File: src/rtl/frame_tx_packer.sv
// Transmit frame builder: HDR0,HDR1,CHAN,DATA x len,CRC,TRL0,TRL1 as 16-bit big-endian words.
// Latency: request accepted at edge T puts HDR0 on data_out after edge T+1; one word per cycle.
// Backpressure: req_ready is high only in IDLE; no output stall, the downstream must take every word.
//
// Ports:
//   clk_in, rst                    clock, asynchronous active-high reset
//   req_valid/req_ready            request handshake (fields held stable until accepted)
//   req_channel, req_len,          one-hot channel, payload length (1..8 words),
//   req_payload, req_crc_inv       right-aligned payload, CRC inversion for error injection
//   data_out, data_out_vld         registered frame word stream and its qualifier
//   frame_done                     pulse alongside the TRL1 word
//   req_err                        pulse one cycle after an illegal request is consumed
module frame_tx_packer #(
  parameter logic [31:0] HEADER     = 32'hE0E0E0E0,
  parameter logic [31:0] TRAILER    = 32'h0E0E0E0E,
  parameter logic [15:0] IDLE_WORD  = 16'h0000,
  parameter int unsigned GAP_CYCLES = 1
) (
  input  logic         clk_in,
  input  logic         rst,
  input  logic         req_valid,
  output logic         req_ready,
  input  logic [7:0]   req_channel,
  input  logic [3:0]   req_len,
  input  logic [127:0] req_payload,
  input  logic         req_crc_inv,
  output logic [15:0]  data_out,
  output logic         data_out_vld,
  output logic         frame_done,
  output logic         req_err
);

  typedef enum logic [3:0] {
    S_IDLE, S_HDR0, S_HDR1, S_CHAN, S_DATA, S_CRC, S_TRL0, S_TRL1, S_GAP
  } state_t;

  state_t         r_state;
  state_t         w_state_nxt;
  logic [7:0]     r_chan;
  logic [3:0]     r_len;
  logic [2:0]     r_cnt;
  logic [127:0]   r_shift;
  logic           r_inv;
  logic [15:0]    r_crc;
  logic [3:0]     r_gap;

  logic           w_accept;
  logic           w_legal;
  logic           w_last_data;
  logic           w_gap_done;
  logic [7:0]     w_shamt;
  logic [15:0]    w_data_word;
  logic [15:0]    w_dout_nxt;
  logic           w_vld_nxt;
  logic           w_done_nxt;
  logic           w_err_nxt;

  // CRC-16/CCITT (poly 0x1021, MSB first) advanced by one whole 16-bit word.
  function automatic logic [15:0] crc16_upd(input logic [15:0] crc, input logic [15:0] word);
    logic [15:0] v;
    v = crc ^ word;
    for (int i = 0; i < 16; i++) begin
      v = v[15] ? ({v[14:0], 1'b0} ^ 16'h1021) : {v[14:0], 1'b0};
    end
    return v;
  endfunction

  assign req_ready   = (r_state == S_IDLE);
  assign w_accept    = req_valid && req_ready;
  assign w_legal     = (req_channel != 8'h00) &&
                       ((req_channel & (req_channel - 8'd1)) == 8'h00) &&
                       (req_len != 4'd0) && (req_len <= 4'd8);
  // Left-align the used payload words so DATA always emits the top 16 bits.
  assign w_shamt     = {4'd8 - req_len, 4'b0000};
  assign w_data_word = r_shift[127:112];
  assign w_last_data = ({1'b0, r_cnt} == (r_len - 4'd1));
  assign w_gap_done  = (r_gap == 4'(GAP_CYCLES - 1));

  always_ff @(posedge clk_in or posedge rst) begin
    if (rst) begin
      r_state <= S_IDLE;
    end else begin
      r_state <= w_state_nxt;
    end
  end

  // Next state plus the word to register; outputs therefore lag the state by one cycle.
  always_comb begin
    w_state_nxt = r_state;
    w_dout_nxt  = IDLE_WORD;
    w_vld_nxt   = 1'b0;
    w_done_nxt  = 1'b0;
    w_err_nxt   = 1'b0;
    case (r_state)
      S_IDLE: begin
        if (w_accept) begin
          if (w_legal) w_state_nxt = S_HDR0;
          else         w_err_nxt   = 1'b1;
        end
      end
      S_HDR0: begin
        w_dout_nxt  = HEADER[31:16];
        w_vld_nxt   = 1'b1;
        w_state_nxt = S_HDR1;
      end
      S_HDR1: begin
        w_dout_nxt  = HEADER[15:0];
        w_vld_nxt   = 1'b1;
        w_state_nxt = S_CHAN;
      end
      S_CHAN: begin
        w_dout_nxt  = {8'h00, r_chan};
        w_vld_nxt   = 1'b1;
        w_state_nxt = S_DATA;
      end
      S_DATA: begin
        w_dout_nxt = w_data_word;
        w_vld_nxt  = 1'b1;
        if (w_last_data) w_state_nxt = S_CRC;
      end
      S_CRC: begin
        w_dout_nxt  = r_inv ? ~r_crc : r_crc;
        w_vld_nxt   = 1'b1;
        w_state_nxt = S_TRL0;
      end
      S_TRL0: begin
        w_dout_nxt  = TRAILER[31:16];
        w_vld_nxt   = 1'b1;
        w_state_nxt = S_TRL1;
      end
      S_TRL1: begin
        w_dout_nxt  = TRAILER[15:0];
        w_vld_nxt   = 1'b1;
        w_done_nxt  = 1'b1;
        w_state_nxt = (GAP_CYCLES == 0) ? S_IDLE : S_GAP;
      end
      S_GAP: begin
        if (w_gap_done) w_state_nxt = S_IDLE;
      end
      default: w_state_nxt = S_IDLE;
    endcase
  end

  always_ff @(posedge clk_in or posedge rst) begin
    if (rst) begin
      data_out     <= IDLE_WORD;
      data_out_vld <= 1'b0;
      frame_done   <= 1'b0;
      req_err      <= 1'b0;
      r_chan       <= 8'h00;
      r_len        <= 4'd0;
      r_cnt        <= 3'd0;
      r_shift      <= '0;
      r_inv        <= 1'b0;
      r_crc        <= 16'h0000;
      r_gap        <= 4'd0;
    end else begin
      data_out     <= w_dout_nxt;
      data_out_vld <= w_vld_nxt;
      frame_done   <= w_done_nxt;
      req_err      <= w_err_nxt;
      if (w_accept) begin
        r_chan  <= req_channel;
        r_len   <= req_len;
        r_inv   <= req_crc_inv;
        r_crc   <= 16'h0000;
        r_cnt   <= 3'd0;
        r_shift <= req_payload << w_shamt;
      end
      // CRC absorbs the word being emitted, so it is final when CRC state is reached.
      if (r_state == S_DATA) begin
        r_crc   <= crc16_upd(r_crc, w_data_word);
        r_shift <= {r_shift[111:0], 16'h0000};
        r_cnt   <= w_last_data ? 3'd0 : r_cnt + 3'd1;
      end
      if (r_state == S_TRL1) r_gap <= 4'd0;
      if (r_state == S_GAP)  r_gap <= r_gap + 4'd1;
    end
  end

endmodule

File: config.mk
export PLATFORM = asap7
export DESIGN_NAME = frame_tx_packer
export DESIGN_NICKNAME = d
export VERILOG_FILES = /design/src/rtl/frame_tx_packer.sv
export SDC_FILE = /design/constraint.sdc
export NUM_CORES = 1
export LEC_CHECK = 0
export ABC_AREA = 1
export BUFFER_PORTS_ARGS = -buffer_cell BUFx2_ASAP7_75t_R
export CORE_MARGIN = 2.5
export CORE_UTILIZATION = 35
export CORNER = BC
export DETAILED_ROUTE_END_ITERATION = 8
export GPL_TIMING_DRIVEN = 1
export PLACE_DENSITY = 0.52
export SYNTH_ARGS = -nofsm -noshare
export SYNTH_HDL_FRONTEND = slang
export SYNTH_SLANG_ARGS = --single-unit
File: constraint.sdc
# times in ps, capacitances in fF
create_clock -name clk_in -period 700 [get_ports clk_in]
set_input_delay 140 -clock clk_in [delete_from_list [all_inputs] [get_ports clk_in]]
set_output_delay 140 -clock clk_in [all_outputs]
set_load 0.5 [all_outputs]
==> flow_metrics.env, run 1 <==
export IMPL_postLayoutCoreUtil=0.403
export IMPL_num_rows=86
export IMPL_start_util=0.354
export IMPL_cp_data_required_time_ps=744
export IMPL_crit_path_start_kind="input port"
export IMPL_r2r_start="r_state[1]"
export IMPL_cts_buffer_depth=2
export IMPL_slew_violations=0
export IMPL_numCtsBuffers=17
export IMPL_worst_ep_arrival_time_ps=456
export IMPL_syn_instance_count=1373
export IMPL_dieArea_um2=808
export IMPL_rsz0062_at_grt="false"
export IMPL_gp_congestion=0.579
export IMPL_coreArea_um2=543
export IMPL_synth_cell_types=36
export IMPL_multiInputGateArea_um2=107
export IMPL_port_buffers=163
export IMPL_fin_tns_setup_ps=0
export IMPL_diodes=0
export IMPL_die_w_um=28.4
export IMPL_syn_area_um2=192
export IMPL_power_density_nw_per_um2=12400
export IMPL_ios=164
export IMPL_endpoint_kind="register"
export IMPL_leakagePower_nw=106
export IMPL_r2r_end="r_shift[120]"
export IMPL_yosysTopAreaCell="DFFASRHQNx1"
export IMPL_ys_flop_type="DFFASRHQNx1"
export IMPL_synth_compound_area_frac=0.363
export IMPL_die_h_um=28.4
export IMPL_post_route_min_period_ps=412
export IMPL_period_share=0.588
export IMPL_post_cts_resized=0
export IMPL_postSynthAreaPerCell_um2=0.140
export IMPL_drive_above_1_share=0.329
export IMPL_cts_tree="done"
export IMPL_hold_path_class="register to register"
export IMPL_r2r_setup_slack_ps=288
export IMPL_fmax_mhz=2430
export IMPL_synth_comb_area_leader="compound AO/OA/AOI/OAI gates"
export IMPL_ys_seq_area_frac=0.369
export IMPL_wl_per_cell_um=3.21
export IMPL_overflow=0
export IMPL_grt_max_degree=107
export IMPL_dr_pass1_iters=4
export IMPL_vias=14534
export IMPL_async_flop_share=1.00
export IMPL_dp_hpwl_mm=4.29
export IMPL_critPathKind="input port to register"
export IMPL_root_buffer="BUFx8"
export IMPL_yosys_top_cells_area="DFFASRHQNx1 (37%), OAI21x1 (7.2%), AO21x1 (6.8%)"
export IMPL_wirelength_mm=5.90
export IMPL_crit_start="req_len[1]"
export IMPL_total_power_mw=2.70
export IMPL_worst_pin_slew_ps=244
export IMPL_status="complete, no violations"
export IMPL_yosysTopAreaCellShare=0.369
export IMPL_synthAdderAreaFrac=0.000683
export IMPL_whs_path_depth=1
export IMPL_hold_viol=0
export IMPL_vias_per_cell=7.91
export IMPL_ff2ff_path_depth=11
export IMPL_grt_pass1_wl_mm=8.45
export IMPL_synth_xor_area_share=0.0568
export IMPL_register_area_um2=70.9
export IMPL_cts_sink_count=187
export IMPL_endpoint="r_shift[112]"
export IMPL_clk_latency_ps=64
export IMPL_fillers=2793
export IMPL_synth_seq_cells=187
export IMPL_drtIter0Drc=334
export IMPL_skew_ps=6.52
export IMPL_drc=0
export IMPL_cts_setup_buffers=0
export IMPL_nets=1797
export IMPL_cts_max_level=4
export IMPL_clk_pin_slew_worst_paths_ps=11
export IMPL_grt_pass1_vias=13078
export IMPL_ir_worst_vdd_uv=4580
export IMPL_ant_nets=0
export IMPL_critPathMaxFanout=47
export IMPL_yosys_area_share_simple=0.138
export IMPL_holdBufCountCts=0
export IMPL_area_delta_synth_final_pct=13.8
export IMPL_track_usage=0.0870
export IMPL_ys_warn_count=1
export IMPL_finalSetupViolCount=0
export IMPL_max_cap_violations=0
export IMPL_slew_headroom=0.238
sequential cells by signal, indices dropped and copies added, names as in the netlist:
name and cells:
data_out 16, r_inv 1, r_crc 16, r_shift 128, r_len 4, frame_done 1, r_gap 4, r_cnt 3
r_chan 8, req_err 1, data_out_vld 1, r_state 4
power breakdown:
part	leakage [nW]	internal [mW]	switching (mW)	total [mW]
registers	20.4	0.603	0.140	0.743
logic	79.2	0.805	0.713	1.52
clock network	6.85	0.266	0.175	0.442
total	106	1.67	1.03	2.70
synth_stat cells (3+ instances only):
master	instances
OR2x2	11
DFFASRHQNx1	187
NAND2x1	69
OAI22x1	28
INVx1	130
BUFx3	3
AO21x1	150
XOR2x2	59
AOI211x1	26
AO32x1	25
AO221x1	20
AOI21x1	23
NOR2x1	74
OAI21x1	118
OA211x2	8
OA21x2	31
XNOR2x2	9
OA22x2	83
AOI221x1	6
BUFx2	101
AO22x1	36
AOI22x1	25
AND3x1	13
AND2x2	120
routing by layer:
metal / track usage / wire [um] / up-vias / share of wire
M6: 0 / 0 / 0 / 0
M2: 0.192 / 2220 / 8443 / 0.38
M5: 0.0216 / 182 / 0 / 0.031
M4: 0.0362 / 647 / 107 / 0.11
M3: 0.174 / 2850 / 815 / 0.48
M1: - / - / 5169 / -
M7: 0 / 0 / - / 0
cell families after synthesis:
kind of cell    count (synthesis)
buf+inv                       240
flops                         187
simple gates                  297
fa+ha+maj                       1
other cells                     1
compound gates                579
xor+xnor                       68
cell type report:
type | instances | share of cell area
tie | 187 | 0.0374
multi-input combinational | 945 | 0.491
inverter | 134 | 0.0276
sequential | 187 | 0.324
timing repair buffer | 181 | 0.0640
clock inverter | 8 | 0.00307
clock buffer | 23 | 0.0293
tap | 172 | 0.0229
cells in the final DEF, fill, tap and decap left out, types with 9 or more instances in the layout:
cell / instances
AND2x2: 120
AND3x1: 13
AO21x1: 150
AO221x1: 20
AO22x1: 36
AO32x1: 25
AOI211x1: 26
AOI21x1: 23
AOI22x1: 25
BUFx16f: 17
BUFx2: 163
BUFx3: 12
DFFASRHQNx1: 187
INVx1: 126
NAND2x1: 69
NOR2x1: 73
OA21x2: 31
OA22x2: 83
OAI21x1: 118
OAI22x1: 28
OR2x2: 11
TIEHIx1: 187
XNOR2x2: 9
XOR2x2: 59
how the worst min path moves through the flow:
stage	from	to	slack [ps]
after floorplan	r_shift[64]	r_shift[64]	38
after global placement	r_shift[71]	r_shift[71]	39
after detailed placement	r_shift[64]	r_shift[64]	39
after CTS	r_shift[71]	r_shift[71]	40
after global routing	r_shift[71]	r_shift[71]	41
final	r_shift[68]	r_shift[68]	40
worst max-delay path, cell delays in order:
cell and delay [ps]:
BUFx2 17, NOR2x1 28, BUFx3 46, NOR2x2 22
INVx2 64, BUFx3 50, NOR2x1 17, AO21x1 21
AO21x1 18, OAI21x1 9
metrics by stage:
step	std cells	setup WS, ps	area (um2)	hold slack [ps]
global placement	1805	230	211	39.4
detailed placement	1805	231	211	39.1
CTS	1836	295	218	40.0
floorplan	1559	207	200	37.9
global route	1837	274	219	40.6
finish	1837	288	219	39.7
No activity file was read; power rests on OpenSTA's default activity.
==> inputs of run 2 (changes only) <==
--- a/config.mk
+++ b/config.mk
@@ -5,7 +5,7 @@
 export SDC_FILE = /design/constraint.sdc
 export NUM_CORES = 1
 export LEC_CHECK = 0
-export ABC_AREA = 1
+export ABC_AREA = 0
 export BUFFER_PORTS_ARGS = -buffer_cell BUFx2_ASAP7_75t_R
 export CORE_MARGIN = 2.5
 export CORE_UTILIZATION = 35
==> constraint.sdc (replaced) <==
# times in ps, capacitances in fF
create_clock -name clk_in -period 390 [get_ports clk_in]
set_input_delay 78 -clock clk_in [delete_from_list [all_inputs] [get_ports clk_in]]
set_output_delay 78 -clock clk_in [all_outputs]
set_load 0.5 [all_outputs]
==> flow_metrics.env, run 2 <==
export IMPL_switchingPower_mw=1.94
export IMPL_yosysMostFrequentCell="DFFASRHQNx1"
export IMPL_rsz0062_at_grt="false"
export IMPL_postPlaceCellArea_um2=205
export IMPL_period_share=0.789
export IMPL_cts_buffer_depth=2
export IMPL_endpoint_kind="register"
export IMPL_wirelength_mm=5.25
export IMPL_p_sw_frac=0.371
export IMPL_ys_seq_area_frac=0.379
export IMPL_vias=14668
export IMPL_multiInputGateArea_um2=99.2
export IMPL_root_buffer="BUFx8"
export IMPL_gp_congestion=0.577
export IMPL_power_density_nw_per_um2=24500
export IMPL_fillers=2607
export IMPL_ir_worst_vdd_uv=8000
export IMPL_cts_sink_count=187
export IMPL_post_cts_resized=0
export IMPL_clk_pin_slew_worst_paths_ps=13
export IMPL_slew_violations=0
export IMPL_top_register="r_shift"
export IMPL_yosys_top_cells_count="DFFASRHQNx1 (187), INVx1 (173), OA211x2 (154), AO21x1 (117), BUFx2 (105)"
export IMPL_status="complete, no violations"
export IMPL_cp_data_required_time_ps=432
export IMPL_slew_headroom=0.195
export IMPL_dp_hpwl_mm=3.93
export IMPL_yosysTopAreaCellShare=0.379
export IMPL_skew_ps=15.7
export IMPL_worst_ep_arrival_time_ps=349
export IMPL_die_w_um=28.1
export IMPL_syn_instance_count=1358
export IMPL_drc=0
export IMPL_cts_max_level=4
export IMPL_yosysTopAreaCell="DFFASRHQNx1"
export IMPL_area_delta_synth_final_pct=14.1
export IMPL_register_area_um2=70.9
export IMPL_port_buffers=163
export IMPL_holdBufCountCts=0
export IMPL_p_int_mw=3.29
export IMPL_track_usage=0.0773
export IMPL_ys_flop_type="DFFASRHQNx1"
export IMPL_critPathMaxFanout=63
export IMPL_postSynthAreaPerCell_um2=0.138
export IMPL_diodes=0
export IMPL_post_route_min_period_ps=308
export IMPL_fmax_mhz=3250
export IMPL_ys_warn_count=1
export IMPL_coreArea_um2=523
export IMPL_max_cap_violations=0
export IMPL_final_cell_mix="DFFASRHQNx1 (187), TIEHIx1 (187), INVx1 (170)"
export IMPL_hold_viol=0
export IMPL_die_h_um=28.1
export IMPL_wl_per_cell_um=2.90
export IMPL_grt_pass1_wl_mm=7.64
export IMPL_ant_nets=0
export IMPL_pwr_share_comb=0.578
export IMPL_clkPwrFrac=0.157
export IMPL_worst_pin_slew_ps=258
export IMPL_leakagePower_nw=110
export IMPL_critPathKind="register to register"
export IMPL_nets=1776
export IMPL_dr_pass1_iters=5
export IMPL_fin_tns_setup_ps=0
export IMPL_largest_reg_flops=128
export IMPL_cts_setup_buffers=0
export IMPL_synth_cell_types=37
export IMPL_finalInstanceArea_um2=213
export IMPL_yosys_top_cells_area="DFFASRHQNx1 (38%), OA211x2 (9.6%), AO21x1 (5.5%)"
export IMPL_num_rows=84
export IMPL_finalSetupViolCount=0
export IMPL_postLayoutCoreUtil=0.408
export IMPL_cts_tree="done"
export IMPL_largestRegisters="r_shift (128), data_out (16), r_crc (16)"
export IMPL_vias_per_cell=8.09
export IMPL_grt_max_degree=95
export IMPL_overflow=0
export IMPL_ios=164
export IMPL_numCtsBuffers=17
export IMPL_synth_seq_cells=187
export IMPL_grt_pass1_vias=12172
export IMPL_start_util=0.357
export IMPL_async_flop_share=1.00
export IMPL_drive_above_1_share=0.410
export IMPL_seqPwrFrac=0.265
export IMPL_syn_area_um2=187
export IMPL_hold_path_class="input port to async pin"
export IMPL_crit_path_start_kind="register"
export IMPL_drtIter0Drc=513
export IMPL_dieArea_um2=790
export IMPL_clk_latency_ps=69
## run 2: cell types whose count changed in the layout (fill, tap and decap cells not counted), sizes merged, moves of 42 or more
cell / delta
OR2: +42
NOR2: -68
AND2: -73
OA22: -82
OAI21: -85
OR3: +50
XNOR2: +42
OA211: +146
## run 2: layout make-up
type                            instances  share of cell area
Clock buffer                           24              0.0310
Multi-Input combinational cell        878               0.465
Timing Repair Buffer                  188              0.0684
Tap cell                              168              0.0230
Tie cell                              187              0.0384
Sequential cell                       187               0.332
Inverter                              173              0.0358
Clock inverter                          8             0.00588
## run 2: worst paths after layout
path / slack (ps) / startpoint / end / cells past startpoint
min in group clk_in: 27 / req_payload[6] / r_shift[6] / 2
setup / recovery: 82 / r_state[3] / r_shift[37] / 6
max in group asynchronous: 222 / rst / r_shift[46] / 3
setup reg to reg: 82 / r_state[3] / r_shift[37] / 6
hold / removal: 18 / rst / r_shift[33] / 2
hold reg to reg: 43 / r_shift[40] / r_shift[56] / 2
## run 2: cell families after synthesis
family          Yosys count  share of synthesized area
other cells               1                   0.000234
simple gates            256                      0.122
xor+xnor                 72                     0.0619
flops                   187                      0.379
compound gates          548                      0.346
buf+inv                 292                     0.0899
fa+ha+maj                 2                    0.00140
## run 2: through the flow
step	hold slack (ps)	total power, mW	worst slack (ps)	std cells
final	17.6	5.22	82.3	1813
after CTS	20.3	5.23	95.4	1813
after global placement	43.5	4.40	88.8	1781
after floorplan	41.9	4.08	133	1544
after global routing	25.2	5.39	79.3	1813
after detailed placement	44.3	4.41	85.8	1781
## run 2: power by group through the flow
stage	combinational (mW)	sequential, mW	clock [mW]
after floorplan	2.73	1.35	0
after global placement	3.00	1.40	0
after detailed placement	3.01	1.40	0
after CTS	3.02	1.39	0.828
after global routing	3.14	1.41	0.849
final	3.02	1.38	0.819
## run 2: critical path, stage by stage (launching register included)
cell and delay [ps]:
DFFASRHQNx1 39, BUFx3 21, AND3x1 43, OA21x2 30
AND3x4 35, AND2x4 46, AO222x2 37
## run 2: per-layer routing
layer | GRT usage | wire length, um | vias to the layer above
M5 | 0.0190 | 140 | 0
M1 | - | - | 5239
M6 | 0 | 0 | 0
M2 | 0.206 | 2320 | 8379
M7 | 0 | 0 | -
M3 | 0.117 | 2030 | 975
M4 | 0.0413 | 761 | 75
==> inputs of run 3 (changes only) <==
--- a/config.mk
+++ b/config.mk
@@ -12,7 +12,7 @@
 export CORNER = BC
 export DETAILED_ROUTE_END_ITERATION = 8
 export GPL_TIMING_DRIVEN = 1
-export PLACE_DENSITY = 0.52
+export PLACE_DENSITY = 0.54
 export SYNTH_ARGS = -nofsm -noshare
 export SYNTH_HDL_FRONTEND = slang
 export SYNTH_SLANG_ARGS = --single-unit
==> constraint.sdc (replaced) <==
# times in ps, capacitances in fF
create_clock -name clk_in -period 270 [get_ports clk_in]
set_input_delay 54 -clock clk_in [delete_from_list [all_inputs] [get_ports clk_in]]
set_output_delay 54 -clock clk_in [all_outputs]
set_load 0.5 [all_outputs]
==> flow_metrics.env, run 3 (synthesized netlist as in run 2, its figures left out) <==
export IMPL_status="complete, no violations"
export IMPL_wl_per_cell_um=2.76
export IMPL_clkPwrFrac=0.153
export IMPL_dp_hpwl_mm=3.95
export IMPL_whs_path_depth=2
export IMPL_ios=164
export IMPL_top_register="r_shift"
export IMPL_ff2ff_path_depth=7
export IMPL_cts_sink_count=187
export IMPL_post_route_min_period_ps=254
export IMPL_largestRegisters="r_shift (128), data_out (16), r_crc (16)"
export IMPL_clk_pin_slew_worst_paths_ps=14
export IMPL_overflow=0
export IMPL_leakagePower_nw=114
export IMPL_hold_viol=0
export IMPL_numCtsBuffers=17
export IMPL_worstHoldStart="req_payload[13]"
export IMPL_cts_buffer_depth=2
export IMPL_dr_pass1_iters=4
export IMPL_instances_no_fill=1848
export IMPL_drive_above_1_share=0.422
export IMPL_crit_start="r_state[1]"
export IMPL_post_cts_resized=0
export IMPL_critPathKind="register to register"
export IMPL_start_util=0.357
export IMPL_nets=1811
export IMPL_period_share=0.942
export IMPL_ant_nets=0
export IMPL_place_inst=1816
export IMPL_worst_ep_arrival_time_ps=298
export IMPL_grt_pass1_wl_mm=7.55
export IMPL_root_buffer="BUFx8"
export IMPL_power_density_nw_per_um2=34700
export IMPL_track_usage=0.0753
export IMPL_final_cell_mix="DFFASRHQNx1 (187), TIEHIx1 (187), INVx1 (170)"
export IMPL_die_h_um=28.1
export IMPL_cp_cell_sequence="AND3x1 > OA21x2 > BUFx3 > NAND2x1 > BUFx3 > NAND2x1 > OA21x2"
export IMPL_rsz0062_at_grt="false"
export IMPL_drc=0
export IMPL_critPathTopFamily="buffers and inverters"
export IMPL_grt_pass1_vias=12288
export IMPL_cts_max_level=4
export IMPL_wirelength_mm=5.11
export IMPL_drtIter0Drc=466
export IMPL_cp_slowest_cell="DFFASRHQNx1"
export IMPL_crit_path_start_kind="register"
export IMPL_endpoint_kind="register"
export IMPL_dieArea_um2=790
export IMPL_gp_congestion=0.564
export IMPL_seqPwrFrac=0.260
export IMPL_skew_ps=6.65
export IMPL_area_delta_synth_final_pct=16.7
export IMPL_worst_pin_slew_ps=161
export IMPL_fmax_mhz=3930
export IMPL_critPathMaxFanout=27
export IMPL_diodes=0
export IMPL_num_rows=84
export IMPL_switchingPower_mw=2.84
export IMPL_largest_reg_flops=128
export IMPL_ir_worst_vdd_uv=17800
export IMPL_clk_latency_ps=65
export IMPL_holdBufCountCts=0
export IMPL_fillers=2632
export IMPL_r2r_end="r_chan[1]"
export IMPL_vias=14646
export IMPL_cts_setup_buffers=0
export IMPL_cp_data_required_time_ps=314
export IMPL_port_buffers=163
export IMPL_max_cap_violations=0
export IMPL_cpPeakStageDelay_ps=43
export IMPL_vias_per_cell=7.93
export IMPL_postLayoutCoreUtil=0.417
export IMPL_p_sw_frac=0.375
export IMPL_fin_tns_setup_ps=0
export IMPL_r2r_start="r_state[1]"
export IMPL_cts_tree="done"
export IMPL_p_int_mw=4.72
export IMPL_cp_num_buf_inv=2
export IMPL_hold_end="r_shift[13]"
export IMPL_slew_violations=0
export IMPL_finalSetupViolCount=0
export IMPL_pwr_share_comb=0.587
export IMPL_grt_max_degree=81
export IMPL_slew_headroom=0.496
export IMPL_die_w_um=28.1
export IMPL_coreArea_um2=523
export IMPL_hold_path_class="input port to register"
export IMPL_r2r_setup_slack_ps=16
run 3: cell types whose count changed in the layout (fill, tap and decap cells not counted):
cell          before  now
INVx5              4    3
INVx4              3    4
BUFx6f             9   23
BUFx12             3    1
CKINVDCx8          0    3
BUFx8              4    1
CKINVDCx6p67       1    5
BUFx2            164  163
BUFx3             16   37
CKINVDCx5p33       1    0
run 3: worst max path at each step:
stage,endpoint,slack [ps],cells after the start
2_1_floorplan,r_shift[65],37,9
3_3_place_gp,r_shift[117],18,9
3_5_place_dp,r_shift[110],15,8
4_1_cts,r_chan[1],18,7
5_1_grt,r_chan[1],4,7
6_report,r_chan[1],16,7
run 3: worst register-to-register path, stage by stage, from the launching register on:
cell         delay [ps]
DFFASRHQNx1          43
AND3x1               41
OA21x2               31
BUFx3                36
NAND2x1              15
BUFx3                34
NAND2x1              21
OA21x2               17
run 3: metal layers:
| metal | global-route usage | wire length, um | up-vias |
|---|---|---|---|
| M1 | - | - | 5309 |
| M7 | 0 | 0 | - |
| M2 | 0.202 | 2240 | 8274 |
| M6 | 0 | 0 | 0 |
| M4 | 0.0365 | 716 | 82 |
| M5 | 0.0164 | 120 | 0 |
| M3 | 0.118 | 2030 | 981 |
run 3: power groups by stage:
stage	registers, mW	clock network [mW]	logic [mW]
after CTS	1.97	1.17	4.45
after global routing	1.99	1.20	4.62
final	1.96	1.16	4.44
after floorplan	1.95	0	3.95
after global placement	1.98	0	4.42
after detailed placement	1.98	0	4.44
run 3: metrics by stage:
step | instance area [um2] | hold WS [ps] | total power [mW] | setup WS (ps)
after floorplan | 195 | 41.9 | 5.89 | 37.0
after global placement | 209 | 43.1 | 6.40 | 17.7
after detailed placement | 209 | 44.1 | 6.43 | 14.8
after CTS | 218 | 1.16 | 7.59 | 18.2
after global routing | 218 | 2.70 | 7.82 | 3.53
final | 218 | 4.34 | 7.56 | 15.6
run 3: area by class of cell:
class,count,area (um2),share of cell area
repair buffers,223,18.5,0.0847
flip-flops and latches,187,70.9,0.325
multi-input cells,878,99.2,0.455
clock buffers,18,5.54,0.0254
well taps,168,4.90,0.0225
tie cells,187,8.18,0.0375
inverters,173,7.64,0.0350
clock inverters,14,3.28,0.0150
